`src/rtl/sgmii_link_ctrl_if.sv`:
```
// Signal bundle between the SGMII link sequencer and the PCS/PMA core / MAC side.
interface sgmii_link_ctrl_if;
  logic        link_restart;
  logic        resetdone;
  logic        mmcm_locked_out;
  logic [15:0] status_vector;
  logic        pcs_reset;
  logic        an_restart_config;
  logic        link_up;
  logic        mac_tx_enable;
  logic [1:0]  link_speed;
  logic        fail;
  logic [2:0]  retry_cnt;
  logic [2:0]  state;

  // Sequencer side: observes the core, drives reset/AN and link status.
  modport master (
    input  link_restart,
    input  resetdone,
    input  mmcm_locked_out,
    input  status_vector,
    output pcs_reset,
    output an_restart_config,
    output link_up,
    output mac_tx_enable,
    output link_speed,
    output fail,
    output retry_cnt,
    output state
  );

  // Environment side: core status and software control.
  modport slave (
    output link_restart,
    output resetdone,
    output mmcm_locked_out,
    output status_vector,
    input  pcs_reset,
    input  an_restart_config,
    input  link_up,
    input  mac_tx_enable,
    input  link_speed,
    input  fail,
    input  retry_cnt,
    input  state
  );
endinterface

```
`src/rtl/sgmii_link_ctrl.sv`:
```
// SGMII bring-up/supervision sequencer: core reset, AN restart, debounced
// link detection, timeout retries and MAC transmit gating. Runs on the
// free-running clock so it keeps supervising while GT clocks are absent.
module sgmii_link_ctrl #(
  parameter int unsigned RST_HOLD_CYCLES      = 200,
  parameter int unsigned LOCK_TIMEOUT_CYCLES  = 2000000,
  parameter int unsigned AN_TIMEOUT_CYCLES    = 20000000,
  parameter int unsigned LINK_DEBOUNCE_CYCLES = 1000,
  parameter int unsigned AN_PULSE_CYCLES      = 4,
  parameter int unsigned MAX_RETRY            = 7
) (
  input  logic              independent_clock_bufg,
  input  logic              sys_rst,
  sgmii_link_ctrl_if.master bus
);

  localparam int unsigned MAX_TO  = (LOCK_TIMEOUT_CYCLES > AN_TIMEOUT_CYCLES) ?
                                    LOCK_TIMEOUT_CYCLES : AN_TIMEOUT_CYCLES;
  localparam int unsigned MAX_RA  = (RST_HOLD_CYCLES > AN_PULSE_CYCLES) ?
                                    RST_HOLD_CYCLES : AN_PULSE_CYCLES;
  localparam int unsigned CNT_MAX = (MAX_TO > MAX_RA) ? MAX_TO : MAX_RA;
  localparam int unsigned CNT_W   = $clog2(CNT_MAX + 1);
  localparam int unsigned DEB_W   = $clog2(LINK_DEBOUNCE_CYCLES + 1);
  localparam int unsigned RETRY_W = 3;
  localparam int unsigned SYNC_W  = 6;

  localparam logic [CNT_W-1:0]   RST_LAST  = CNT_W'(RST_HOLD_CYCLES - 1);
  localparam logic [CNT_W-1:0]   LOCK_LAST = CNT_W'(LOCK_TIMEOUT_CYCLES - 1);
  localparam logic [CNT_W-1:0]   AN_LAST   = CNT_W'(AN_TIMEOUT_CYCLES - 1);
  localparam logic [CNT_W-1:0]   CNT_SAT   = CNT_W'(CNT_MAX);
  localparam logic [CNT_W-1:0]   AN_PULSE  = CNT_W'(AN_PULSE_CYCLES);
  localparam logic [DEB_W-1:0]   DEB_LAST  = DEB_W'(LINK_DEBOUNCE_CYCLES - 1);
  localparam logic [RETRY_W-1:0] RETRY_MAX = RETRY_W'(MAX_RETRY);

  typedef enum logic [2:0] {
    RESET_HOLD = 3'd0,
    WAIT_LOCK  = 3'd1,
    WAIT_AN    = 3'd2,
    LINK_UP    = 3'd3,
    RETRY      = 3'd4,
    FAILED     = 3'd5
  } state_e;

  logic clk;
  assign clk = independent_clock_bufg;

  // Only the link, sync and speed bits of the status vector are consumed.
  logic unused_status;
  assign unused_status = ^{bus.status_vector[15:12], bus.status_vector[9:2]};

  // ---------------------------------------------------------------------------
  // Input synchronisers: {speed[1:0], link_sync, link_status, locked, resetdone}
  // ---------------------------------------------------------------------------
  logic [SYNC_W-1:0] sync_in;
  logic [SYNC_W-1:0] meta_q;
  logic [SYNC_W-1:0] sync_q;

  assign sync_in = {bus.status_vector[11:10], bus.status_vector[1],
                    bus.status_vector[0], bus.mmcm_locked_out, bus.resetdone};

  // Two-flop synchroniser chain for all asynchronous core status inputs.
  always_ff @(posedge clk) begin
    if (sys_rst) begin
      meta_q <= '0;
      sync_q <= '0;
    end else begin
      meta_q <= sync_in;
      sync_q <= meta_q;
    end
  end

  logic       rd_s;
  logic       lock_s;
  logic       lstat_s;
  logic       lsync_s;
  logic [1:0] speed_s;
  logic       link_ok;

  assign rd_s    = sync_q[0];
  assign lock_s  = sync_q[1];
  assign lstat_s = sync_q[2];
  assign lsync_s = sync_q[3];
  assign speed_s = sync_q[5:4];
  assign link_ok = lstat_s & lsync_s & lock_s & rd_s;

  // ---------------------------------------------------------------------------
  // State, counters and registered outputs
  // ---------------------------------------------------------------------------
  state_e             state_q, state_d;
  logic [CNT_W-1:0]   cnt_q, cnt_d;
  logic [DEB_W-1:0]   deb_q, deb_d;
  logic [RETRY_W-1:0] retry_q, retry_d;
  logic [1:0]         speed_q, speed_d;
  logic               pcs_reset_q, pcs_reset_d;
  logic               an_q, an_d;
  logic               link_up_q, link_up_d;
  logic               mac_en_q, mac_en_d;
  logic               fail_q, fail_d;

  // State register and output flops; sys_rst dominates everything.
  always_ff @(posedge clk) begin
    if (sys_rst) begin
      state_q     <= RESET_HOLD;
      cnt_q       <= '0;
      deb_q       <= '0;
      retry_q     <= '0;
      speed_q     <= '0;
      pcs_reset_q <= 1'b1;
      an_q        <= 1'b0;
      link_up_q   <= 1'b0;
      mac_en_q    <= 1'b0;
      fail_q      <= 1'b0;
    end else begin
      state_q     <= state_d;
      cnt_q       <= cnt_d;
      deb_q       <= deb_d;
      retry_q     <= retry_d;
      speed_q     <= speed_d;
      pcs_reset_q <= pcs_reset_d;
      an_q        <= an_d;
      link_up_q   <= link_up_d;
      mac_en_q    <= mac_en_d;
      fail_q      <= fail_d;
    end
  end

  logic             deb_done;
  logic             enter;
  logic [CNT_W-1:0] cnt_inc;

  // Next-state, counters and next-output values.
  always_comb begin
    state_d     = state_q;
    retry_d     = retry_q;
    speed_d     = speed_q;
    deb_d       = '0;
    deb_done    = 1'b0;
    enter       = 1'b0;
    cnt_inc     = (cnt_q == CNT_SAT) ? cnt_q : cnt_q + CNT_W'(1);
    cnt_d       = cnt_inc;
    pcs_reset_d = 1'b0;
    an_d        = 1'b0;
    link_up_d   = 1'b0;
    mac_en_d    = 1'b0;
    fail_d      = 1'b0;

    case (state_q)
      RESET_HOLD: begin
        if (cnt_q == RST_LAST) state_d = WAIT_LOCK;
      end
      WAIT_LOCK: begin
        if (rd_s && lock_s)          state_d = WAIT_AN;
        else if (cnt_q == LOCK_LAST) state_d = RETRY;
      end
      WAIT_AN: begin
        // Debounce completion takes precedence over the AN timeout.
        deb_d    = link_ok ? deb_q + DEB_W'(1) : '0;
        deb_done = link_ok && (deb_q == DEB_LAST);
        if (deb_done) begin
          speed_d = speed_s;
          state_d = (speed_s == 2'b10) ? LINK_UP : RETRY;
        end else if (cnt_q == AN_LAST) begin
          state_d = RETRY;
        end
      end
      LINK_UP: begin
        // Link loss restarts bring-up without consuming a retry.
        if (!link_ok) begin
          state_d = RESET_HOLD;
          retry_d = '0;
        end
      end
      RETRY: begin
        if (retry_q == RETRY_MAX) begin
          state_d = FAILED;
        end else begin
          retry_d = retry_q + RETRY_W'(1);
          state_d = RESET_HOLD;
        end
      end
      FAILED: begin
        state_d = FAILED;
      end
      default: begin
        state_d = RESET_HOLD;
      end
    endcase

    if (bus.link_restart) begin
      state_d = RESET_HOLD;
      retry_d = '0;
    end

    // Every state entry (or software restart) clears the shared counters.
    enter = bus.link_restart || (state_d != state_q);
    if (enter) begin
      cnt_d = '0;
      deb_d = '0;
    end

    pcs_reset_d = (state_d == RESET_HOLD) || (state_d == RETRY) || (state_d == FAILED);
    an_d        = (state_d == WAIT_AN) && (cnt_d < AN_PULSE);
    link_up_d   = (state_d == LINK_UP);
    mac_en_d    = (state_d == LINK_UP);
    fail_d      = (state_d == FAILED);
  end

  assign bus.pcs_reset         = pcs_reset_q;
  assign bus.an_restart_config = an_q;
  assign bus.link_up           = link_up_q;
  assign bus.mac_tx_enable     = mac_en_q;
  assign bus.link_speed        = speed_q;
  assign bus.fail              = fail_q;
  assign bus.retry_cnt         = retry_q;
  assign bus.state             = state_q;

endmodule

```
`src/flat_wrapper.sv`:
```
// flat-port wrapper written by rule: the top's interface ports become plain ports
module sgmii_link_ctrl_flat 
#(
  parameter int unsigned RST_HOLD_CYCLES      = 200,
  parameter int unsigned LOCK_TIMEOUT_CYCLES  = 2000000,
  parameter int unsigned AN_TIMEOUT_CYCLES    = 20000000,
  parameter int unsigned LINK_DEBOUNCE_CYCLES = 1000,
  parameter int unsigned AN_PULSE_CYCLES      = 4,
  parameter int unsigned MAX_RETRY            = 7
)
  (independent_clock_bufg, sys_rst, bus_link_restart, bus_resetdone, bus_mmcm_locked_out, bus_status_vector, bus_pcs_reset, bus_an_restart_config, bus_link_up, bus_mac_tx_enable, bus_link_speed, bus_fail, bus_retry_cnt, bus_state);
  sgmii_link_ctrl_if bus_i ();
  input  logic independent_clock_bufg;
  input  logic sys_rst;
  input wire logic [$bits(bus_i.link_restart)-1:0] bus_link_restart;
  input wire logic [$bits(bus_i.resetdone)-1:0] bus_resetdone;
  input wire logic [$bits(bus_i.mmcm_locked_out)-1:0] bus_mmcm_locked_out;
  input wire logic [$bits(bus_i.status_vector)-1:0] bus_status_vector;
  output wire logic [$bits(bus_i.pcs_reset)-1:0] bus_pcs_reset;
  output wire logic [$bits(bus_i.an_restart_config)-1:0] bus_an_restart_config;
  output wire logic [$bits(bus_i.link_up)-1:0] bus_link_up;
  output wire logic [$bits(bus_i.mac_tx_enable)-1:0] bus_mac_tx_enable;
  output wire logic [$bits(bus_i.link_speed)-1:0] bus_link_speed;
  output wire logic [$bits(bus_i.fail)-1:0] bus_fail;
  output wire logic [$bits(bus_i.retry_cnt)-1:0] bus_retry_cnt;
  output wire logic [$bits(bus_i.state)-1:0] bus_state;
  assign bus_i.link_restart = bus_link_restart;
  assign bus_i.resetdone = bus_resetdone;
  assign bus_i.mmcm_locked_out = bus_mmcm_locked_out;
  assign bus_i.status_vector = bus_status_vector;
  assign bus_pcs_reset = bus_i.pcs_reset;
  assign bus_an_restart_config = bus_i.an_restart_config;
  assign bus_link_up = bus_i.link_up;
  assign bus_mac_tx_enable = bus_i.mac_tx_enable;
  assign bus_link_speed = bus_i.link_speed;
  assign bus_fail = bus_i.fail;
  assign bus_retry_cnt = bus_i.retry_cnt;
  assign bus_state = bus_i.state;
  sgmii_link_ctrl #(.RST_HOLD_CYCLES(RST_HOLD_CYCLES), .LOCK_TIMEOUT_CYCLES(LOCK_TIMEOUT_CYCLES), .AN_TIMEOUT_CYCLES(AN_TIMEOUT_CYCLES), .LINK_DEBOUNCE_CYCLES(LINK_DEBOUNCE_CYCLES), .AN_PULSE_CYCLES(AN_PULSE_CYCLES), .MAX_RETRY(MAX_RETRY)) u_core (.independent_clock_bufg(independent_clock_bufg), .sys_rst(sys_rst), .bus(bus_i));
endmodule
```
`config.mk`:
```
export PLATFORM = ihp-sg13g2
export DESIGN_NAME = sgmii_link_ctrl_flat
export DESIGN_NICKNAME = d
export VERILOG_FILES = /design/src/rtl/sgmii_link_ctrl_if.sv /design/src/rtl/sgmii_link_ctrl.sv /design/src/flat_wrapper.sv
export SDC_FILE = /design/constraint.sdc
export NUM_CORES = 1
export LEC_CHECK = 0
export BUFFER_PORTS_ARGS = -buffer_cell sg13g2_buf_2
export CORE_MARGIN = 25
export CORE_UTILIZATION = 45
export DETAILED_ROUTE_END_ITERATION = 12
export PLACE_DENSITY = 0.67
export SLEW_MARGIN = 10
export SYNTH_ARGS = -nofsm -noshare
export SYNTH_HDL_FRONTEND = slang
export SYNTH_SLANG_ARGS = --single-unit
export TNS_END_PERCENT = 30
```
`constraint.sdc`:
```
create_clock -name independent_clock_bufg -period 1.8 [get_ports independent_clock_bufg]
set_clock_uncertainty 0.1 [all_clocks]
set_input_delay 0.18 -clock independent_clock_bufg [delete_from_list [all_inputs] [get_ports independent_clock_bufg]]
set_output_delay 0.18 -clock independent_clock_bufg [all_outputs]
set_load 0.005 [all_outputs]
```
==> results of run 1 <==
==> final cells by class <==
class	count	area [um2]	share of cell area [%]
Clock buffer	17	392	5.55
Clock inverter	5	27.2	0.385
Inverter	8	43.5	0.616
Multi-Input combinational cell	237	2520	35.7
Sequential cell	59	2890	40.9
Tie cell	59	428	6.06
Timing Repair Buffer	76	764	10.8
==> metal layers <==
layer | up-vias | track usage, % | wire length, um
Metal1 | 1366 | - | -
Metal2 | 1083 | 12.9 | 5090
Metal3 | 20 | 8.20 | 3840
Metal4 | 0 | 0.0522 | 115
Metal5 | - | 0 | 0
==> kinds of logic after synthesis <==
logic type | count (synthesis) | share of synthesized area, %
simple gates | 178 | 30.6
mux | 4 | 1.32
flops | 59 | 52.7
other cells | 1 | 0.132
buf+inv | 17 | 2.55
compound gates | 21 | 3.77
xor+xnor | 34 | 8.99
==> path summary, 6_finish.rpt <==
| path | end | depth (start not counted) | startpoint | slack (ns) |
|---|---|---|---|---|
| min reg2reg | u_core.sync_q[4]$_SDFF_PP0_ | 1 | u_core.meta_q[4]$_SDFF_PP0_ | 0.16 |
| min | u_core.bus.retry_cnt[1]$_SDFFE_PP0P_ | 3 | bus_link_restart | 0.04 |
| max reg2reg | u_core.deb_q[8]$_SDFF_PP0_ | 9 | u_core.cnt_q[13]$_SDFF_PP0_ | 0.08 |
| max | u_core.deb_q[8]$_SDFF_PP0_ | 9 | u_core.cnt_q[13]$_SDFF_PP0_ | 0.08 |
==> synth_stat cells <==
cell type	count
or2_1	3
or4_1	3
nand2b_1	5
dfrbpq_1	59
nor2b_1	20
mux2_1	4
xor2_1	18
or3_1	1
nand2_1	31
buf_4	4
o21ai_1	5
nor2b_2	1
a21oi_1	11
and4_1	5
a221oi_1	2
nor2_1	38
inv_1	8
and2_1	7
nor3_1	11
nand3_1	14
tiehi	1
a22oi_1	3
buf_1	4
xnor2_1	16
buf_2	1
nand3b_1	3
nor4_2	1
nand4_1	15
nor3_2	7
nor4_1	7
and3_1	6
==> repair_timing <==
| item | 4_1_cts | 5_1_grt |
|---|---|---|
| setup buffers | 0 | 4 |
| setup endpoints to repair | 0 | 35 |
| endpoints found under the hold margin | 11 | 0 |
| gates resized for setup | 0 | 19 |
| hold buffers | 7 | 0 |
==> worst max-delay path, stage by stage (launching register included) <==
cell and delay [ns]:
dfrbpq_1 0.17, or4_1 0.22, nor4_2 0.18, nand3_1 0.11
a221oi_1 0.21, mux2_1 0.15, nand4_1 0.14, buf_8 0.14
buf_16 0.09, nor3_2 0.07
==> registers in the layout, indices dropped and copies added, names as in the netlist <==
register and count:
u_core.sync_q 6, u_core.bus.retry_cnt 3, u_core.cnt_q 25, u_core.bus.link_up 1, u_core.bus.state 3, u_core.deb_q 10
u_core.bus.pcs_reset 1, u_core.meta_q 6, u_core.bus.an_restart_config 1, u_core.bus.link_speed 2, u_core.bus.fail 1
==> through the flow <==
stage / TNS (ns) / power (uW) / cells
2_1_floorplan: 0 / 1840 / 372
5_1_grt: -0.443 / 3010 / 461
4_1_cts: 0 / 2930 / 457
6_report: 0 / 2920 / 461
3_5_place_dp: 0 / 1860 / 428
3_3_place_gp: 0 / 1860 / 428
==> power by group through the flow <==
stage | clock (uW) | sequential, uW | combinational, uW
detailed placement | 0 | 1810 | 50.8
floorplan | 0 | 1800 | 35.9
finish | 1060 | 1790 | 71.0
CTS | 1080 | 1790 | 60.1
global route | 1150 | 1790 | 79.2
global placement | 0 | 1810 | 49.9
==> placed cells by master (no fill, tap or decap), drive strengths merged, types with 4 or more instances in the layout <==
| cell type | count |
|---|---|
| dfrbpq | 59 |
| o21ai | 5 |
| nand4 | 15 |
| buf | 86 |
| nor3 | 18 |
| a21oi | 11 |
| nand2b | 5 |
| nand3 | 14 |
| xnor2 | 16 |
| mux2 | 4 |
| and2 | 7 |
| tiehi | 59 |
| xor2 | 18 |
| nand2 | 31 |
| nor4 | 8 |
| and4 | 5 |
| nor2b | 21 |
| and3 | 6 |
| nor2 | 38 |
| dlygate4sd3 | 7 |
| inv | 13 |
==> results.yml, run 1 <==
detailed_routing:
  routedWlPerCell_um: 19.6
  vias: 2469
  finalWirelength_um: 9050
  remaining_drc_errors: 0
  postRouteAntennaNets: 0
  drtIter0Drc: 107
  vias_per_cell: 5.36
  drt_pass1_iterations: 4
timing:
  min_period_ns: 1.72
  post-route-period-util_pct: 95.7
  max-slew-margin-rel_pct: 87.5
  drv_fanout: 1
  setup_ws_ns: 0.0780
  hold_viol_final: 0
  setup_violations: 0
  rsz0062_at_grt: "yes"
  timing.hold.ws_ns: 0.0435
  slew_violations: 0
  worst_pin_slew_ns: 0.314
  fmax_mhz: 581
run_status:
  violations: "fanout limit"
  outcome: "complete, but fails checks"
power_and_ir_drop:
  seqPwrFrac_pct: 61.3
  internal_power_uw: 2500
  p_comb_share_pct: 2.4
  p_leak_uw: 0.323
  p_sw_share_pct: 14.4
  max-vdd-ir-drop_mv: 6.09
  clkPwrFrac_pct: 36.2
  p_per_area_nw_per_um2: 413
  switchingPower_uw: 421
floorplanning:
  coreArea_um2: 11600
  num_rows: 28
  start_util_pct: 47.2
  die_h_um: 160
  die_x_um: 160
  die-area_um2: 25700
  pin_count: 34
  tap_cells: 0
synth:
  yosys.area.top_type_share_pct: 52.7
  yosysTopAreaCell: "dfrbpq_1"
  netlist_top_cells_area: "dfrbpq_1 (53%), nor2_1 (5.0%), xor2_1 (4.8%)"
  syn_inst: 314
  yosysWarnings: 1
  ys_seq_area_share_pct: 52.7
  synth_cell_types: 31
  synth_area_um2: 5490
  ys_ff_latch: 59
  syn_area_per_cell_um2: 17.5
setup_path:
  crit_path_end_kind: "flip-flop"
  critPathKind: "reg -> reg"
  worst-path-max-fanout: 8
  cp.arrival_ns: 1.82
  cp-start-kind: "flip-flop"
  cp_data_required_time_ns: 1.90
global_routing:
  antenna_found_initial: 0
  grt_max_degree: 17
  grt_use_total_pct: 5.17
  grt_pass1_vias: 2609
  grt_pass1_wl_um: 15400
  grt_overflow: 0
final_layout:
  postLayoutCellArea_um2: 7070
  utilization_pct: 60.7
  nets: 479
  fill_cells: 605
  insertedDiodeCount: 0
  syn_to_final_growth_pct: 28.8
  drive_above_1_share_pct: 14.1
worst_hold_path:
  hp-class: "in -> reg"
clock_network:
  cts_tree: "built"
  clock_sinks: 59
  insertion_delay_ns: 0.33
  cts.htree.levels: 4
  cts.clk_slew.worst_paths_ns: 0.03
  cts_buffers: 17
  cts_buffer_depth: 2
  root_buffer: "buf_4"
job:
  cap_violations: 0
placed_design:
  dp_hpwl_um: 6800
  numPortBuffers: 21
  dpl_worst_slack_ns: 0.0230
  gp_congestion: 0.490
  postPlaceCellArea_um2: 6360
(Power assumes the default switching activity.)
==> run 2: changes to the inputs <==
REMOVE_ABC_BUFFERS = 1   (was default)
==> run 2 against run 1 <==
The flow still finishes with violations (fanout limit). Hold slack worse by 0.0081 ns. Global-route usage increased by 0.14 points. Combinational power shrank 8.0%. Critical path type unchanged. Highest routed layer unchanged.
==> results.yml, run 2 (synthesis gave the netlist of run 1 again) <==
run_status:
  outcome: "complete, but fails checks"
  violations: "fanout limit"
timing:
  fmax_mhz: 591
  final.setup.tns_ns: 0
  worst_pin_slew_ns: 0.396
  hold_viol_final: 0
  max-slew-margin-rel_pct: 84.2
  rsz0062_at_grt: "yes"
  post-route-period-util_pct: 94.0
  drv_fanout: 1
  slew_violations: 0
  setup_violations: 0
  setup_ws_ns: 0.108
  min_period_ns: 1.69
placed_design:
  dpl.cell_count: 427
  gp_congestion: 0.480
  numPortBuffers: 21
  dp_hpwl_um: 6850
  dpl_worst_slack_ns: 0.0496
clock_network:
  clock_sinks: 59
  cts_tree: "built"
  cts.htree.levels: 4
  insertion_delay_ns: 0.33
  cts_buffers: 17
  root_buffer: "buf_4"
  cts_buffer_depth: 2
  cts.clk_slew.worst_paths_ns: 0.03
setup_path:
  critical_path_buf_inv_count: 2
  path_depth: 9
  cpPeakStageDelay_ns: 0.21
  critPathKind: "reg -> reg"
  crit_chain: "or4_1 > nor4_2 > nand3_1 > a221oi_1 > mux2_1 > nand4_1 > buf_4 > buf_1 > nor3_1"
  crit_path_end_kind: "flip-flop"
  rr_worst_depth: 9
  r2r_start: "u_core.cnt_q[11]$_SDFF_PP0_"
  rr_endpoint: "u_core.deb_q[4]$_SDFF_PP0_"
  cp-start-kind: "flip-flop"
  crit_slowest_cell: "or4_1"
  ff2ff_setup_slack_ns: 0.11
  cp.arrival_ns: 1.78
  worst-path-max-fanout: 8
  cp_data_required_time_ns: 1.89
  cp_top_family: "simple AND/OR/NAND/NOR gates"
job:
  cap_violations: 0
floorplanning:
  pin_count: 34
  coreArea_um2: 11600
  num_rows: 28
  start_util_pct: 47.2
  die_h_um: 160
  tap_cells: 0
  die_x_um: 160
  die-area_um2: 25700
worst_hold_path:
  hold_depth: 3
  hold_start: "bus_link_restart"
  holdPathEnd: "u_core.bus.retry_cnt[0]$_SDFFE_PP0P_"
  hp-class: "in -> reg"
global_routing:
  use_metal3_pct: 8.10
  grt_use_total_pct: 5.31
  antenna_found_initial: 0
  grt-busiest-layer: "Metal2"
  grt_overflow: 0
  grt_pass1_vias: 2568
  grt_pass1_wl_um: 15600
  use_metal4_pct: 0
  grt_max_degree: 17
  use_metal2_pct: 13.8
detailed_routing:
  drt_pass1_iterations: 4
  vias: 2463
  postRouteAntennaNets: 0
  drtIter0Drc: 164
  finalWirelength_um: 9250
  vias_per_cell: 5.34
  remaining_drc_errors: 0
  routedWlPerCell_um: 20.1
final_layout:
  final_common_cell: "tiehi"
  largest_reg_flops: 25
  fill_cells: 636
  drive_above_1_share_pct: 12.8
  top_regs: "u_core.cnt_q: 25 flops, u_core.deb_q: 10 flops"
  layout.cells.non_filler: 461
  regMostFlops: "u_core.cnt_q"
  nets: 479
  insertedDiodeCount: 0
  utilization_pct: 60.0
  final_cell_mix: "tiehi (59), dfrbpq_1 (57), buf_1 (40)"
  syn_to_final_growth_pct: 27.3
power_and_ir_drop:
  p_leak_uw: 0.322
  power.total_uw: 2920
  p_per_area_nw_per_um2: 418
  max-vdd-ir-drop_mv: 6.74
-- run 2: changes by cell type in the layout (fill, tap and decap cells not counted), moves of 3 or more --
cell	delta
nor2_1	+5
nor2_2	-5
nor3_2	-4
nor3_1	+4
buf_4	+3
buf_8	-3
-- run 2: layout make-up --
type	instances	area [um2]	area share, %
Clock buffer	17	392	5.61
Sequential cell	59	2890	41.4
Timing Repair Buffer	76	719	10.3
Tie cell	59	428	6.13
Clock inverter	5	27.2	0.390
Inverter	8	43.5	0.624
Multi-Input combinational cell	237	2480	35.5
-- run 2: worst max path at each step --
| stage | slack [ns] | from | end |
|---|---|---|---|
| floorplan | -0.74 | u_core.cnt_q[19]$_SDFF_PP0_ | u_core.cnt_q[0]$_SDFFE_PP0N_ |
| CTS | 0.04 | u_core.cnt_q[17]$_SDFF_PP0_ | u_core.deb_q[1]$_SDFF_PP0_ |
| detailed placement | 0.05 | u_core.cnt_q[17]$_SDFF_PP0_ | u_core.cnt_q[0]$_SDFFE_PP0N_ |
| global placement | 0.08 | u_core.cnt_q[23]$_SDFF_PP0_ | u_core.cnt_q[0]$_SDFFE_PP0N_ |
| global route | -0.004 | u_core.cnt_q[0]$_SDFFE_PP0N_ | u_core.bus.an_restart_config$_SDFF_PP0_ |
| finish | 0.11 | u_core.cnt_q[11]$_SDFF_PP0_ | u_core.deb_q[4]$_SDFF_PP0_ |
-- run 2: tightest hold or removal path, cell delays in order --
cell	delay, ns
buf_2	0.06
or2_1	0.14
a21oi_1	0.05
-- run 2: repair_timing --
action | in CTS | in global routing
setup endpoints to repair | 0 | 34
endpoints found under the hold margin | 8 | 0
hold buffers | 9 | 0
gates resized for setup | 0 | 12
setup buffers | 0 | 3
-- run 2: stage by stage --
step / hold slack (ns) / instance area (um2)
floorplan: 0.133 / 5810
global placement: 0.148 / 6330
detailed placement: 0.150 / 6330
CTS: 0.0222 / 6900
global route: 0.0301 / 6980
finish: 0.0354 / 6980
-- run 2: routing by layer --
layer | routed length, um | vias to the layer above
Metal1 | - | 1357
Metal3 | 3890 | 36
Metal5 | 0 | -
Metal2 | 5200 | 1070
Metal4 | 162 | 0
-- run 2: power by group --
| part | switching, uW | internal (uW) |
|---|---|---|
| Combinational | 33.9 | 31.3 |
| Sequential | 4.25 | 1780 |
| Clock | 391 | 677 |
==> run 3: changes to the inputs <==
CELL_PAD_IN_SITES_DETAIL_PLACEMENT = 1   (was default)
CELL_PAD_IN_SITES_GLOBAL_PLACEMENT = 2   (was default)
CORE_UTILIZATION = 40   (was 45)
HOLD_SLACK_MARGIN = 0.05   (was default)
PLACE_DENSITY = 0.83   (was 0.67)
==> run 3 against run 2 <==
The flow still finishes with violations (fanout limit). Sequential share of layout area decreased by 1.2 points. Utilization decreased by 5.6 points. Cell count increased by 2.2%. Cell area increased by 3.1%. Critical endpoint is now u_core.deb_q[5]$_SDFF_PP0_. Largest cell class unchanged.
==> results.yml, run 3 (synthesis gave the netlist of run 1 again) <==
power_and_ir_drop:
  p_per_area_nw_per_um2: 407
  max-vdd-ir-drop_mv: 7.98
  p_leak_uw: 0.369
  power.total_uw: 2930
floorplanning:
  pin_count: 34
  die_x_um: 167
  start_util_pct: 41.5
  tap_cells: 0
  coreArea_um2: 13200
  num_rows: 30
  die-area_um2: 27900
  die_h_um: 167
global_routing:
  grt_pass1_vias: 2695
  grt_max_degree: 17
  grt_pass1_wl_um: 16500
  grt_use_total_pct: 5.11
  grt_overflow: 0
  antenna_found_initial: 0
final_layout:
  nets: 489
  drive_above_1_share_pct: 15.9
  layout.cells.non_filler: 471
  final_common_cell: "tiehi"
  insertedDiodeCount: 0
  top_regs: "u_core.cnt_q: 25 flops, u_core.deb_q: 10 flops"
  syn_to_final_growth_pct: 31.2
  regMostFlops: "u_core.cnt_q"
  final_cell_mix: "tiehi (59), dfrbpq_1 (57), buf_1 (50)"
  largest_reg_flops: 25
  utilization_pct: 54.4
setup_path:
  cp_data_required_time_ns: 1.90
  cp.arrival_ns: 1.84
  crit_path_end_kind: "flip-flop"
  cp-start-kind: "flip-flop"
  worst-path-max-fanout: 8
  critPathKind: "reg -> reg"
timing:
  min_period_ns: 1.75
  max-slew-margin-rel_pct: 87.8
  post-route-period-util_pct: 97.2
  rsz0062_at_grt: "yes"
  timing.hold.ws_ns: 0.157
  drv_fanout: 1
  setup_violations: 0
  slew_violations: 0
  worst_pin_slew_ns: 0.305
  fmax_mhz: 572
  hold_viol_final: 0
detailed_routing:
  drtIter0Drc: 80
  drt_pass1_iterations: 4
  finalWirelength_um: 10300
  vias: 2472
  remaining_drc_errors: 0
  postRouteAntennaNets: 0
  routedWlPerCell_um: 21.9
  vias_per_cell: 5.25
placed_design:
  dp_hpwl_um: 7630
  numPortBuffers: 21
  gp_congestion: 0.479
  dpl.cell_count: 433
clock_network:
  cts.htree.levels: 4
  cts_buffer_depth: 2
  cts_buffers: 17
  insertion_delay_ns: 0.33
  root_buffer: "buf_4"
  cts_tree: "built"
  clock_sinks: 59
  cts.clk_slew.worst_paths_ns: 0.03
run_status:
  violations: "fanout limit"
  outcome: "complete, but fails checks"
job:
  cap_violations: 0
worst_hold_path:
  hp-class: "reg -> reg"
run 3: power breakdown:
group	switching, uW	internal [uW]
registers	4.31	1780
clock network	386	676
logic	38.3	38.5
total	428	2500
run 3: final timing paths:
check,from,to,slack [ns],cells after the start
worst max-delay path,u_core.cnt_q[21]$_SDFF_PP0_,u_core.deb_q[5]$_SDFF_PP0_,0.05,9
worst min-delay path,u_core.meta_q[4]$_SDFF_PP0_,u_core.sync_q[4]$_SDFF_PP0_,0.16,1
worst max register to register,u_core.cnt_q[21]$_SDFF_PP0_,u_core.deb_q[5]$_SDFF_PP0_,0.05,9
worst min register to register,u_core.meta_q[4]$_SDFF_PP0_,u_core.sync_q[4]$_SDFF_PP0_,0.16,1
run 3: critical path, stage by stage (launching register included):
cell      delay, ns
dfrbpq_1       0.18
or4_1          0.23
nor4_2         0.20
nand3_1        0.12
a221oi_1       0.21
mux2_1         0.15
nand4_1        0.14
buf_8          0.14
buf_16         0.09
nor3_2         0.08
run 3: layer usage:
layer	up-vias	wire, um	track usage [%]
Metal5	-	0	0
Metal4	0	28	0
Metal3	11	4190	7.80
Metal2	1083	6090	13.3
Metal1	1378	-	-
run 3: final cells by class:
| type | instances | area (um2) |
|---|---|---|
| fillers | 899 | 6030 |
| flip-flops and latches | 59 | 2890 |
| multi-input cells | 237 | 2550 |
| repair buffers | 86 | 864 |
| tie cells | 59 | 428 |
| clock buffers | 17 | 392 |
| inverters | 8 | 43.5 |
| clock inverters | 5 | 27.2 |
run 3: metrics by stage:
stage / setup WS (ns) / TNS, ns / cell area, um2
6_report: 0.0510 / 0 / 7200
3_3_place_gp: 0.0524 / 0 / 6430
5_1_grt: -0.0370 / -0.697 / 7200
2_1_floorplan: -0.741 / -23.82 / 5810
3_5_place_dp: 0.0128 / 0 / 6430
4_1_cts: 0.00288 / 0 / 6960
run 3: repair_timing:
action                                  in CTS  in global routing
setup buffers                                0                  8
endpoints found under the setup margin       0                 31
resized for setup                            0                 26
endpoints found under the hold margin       14                  1
hold buffers                                 7                  1
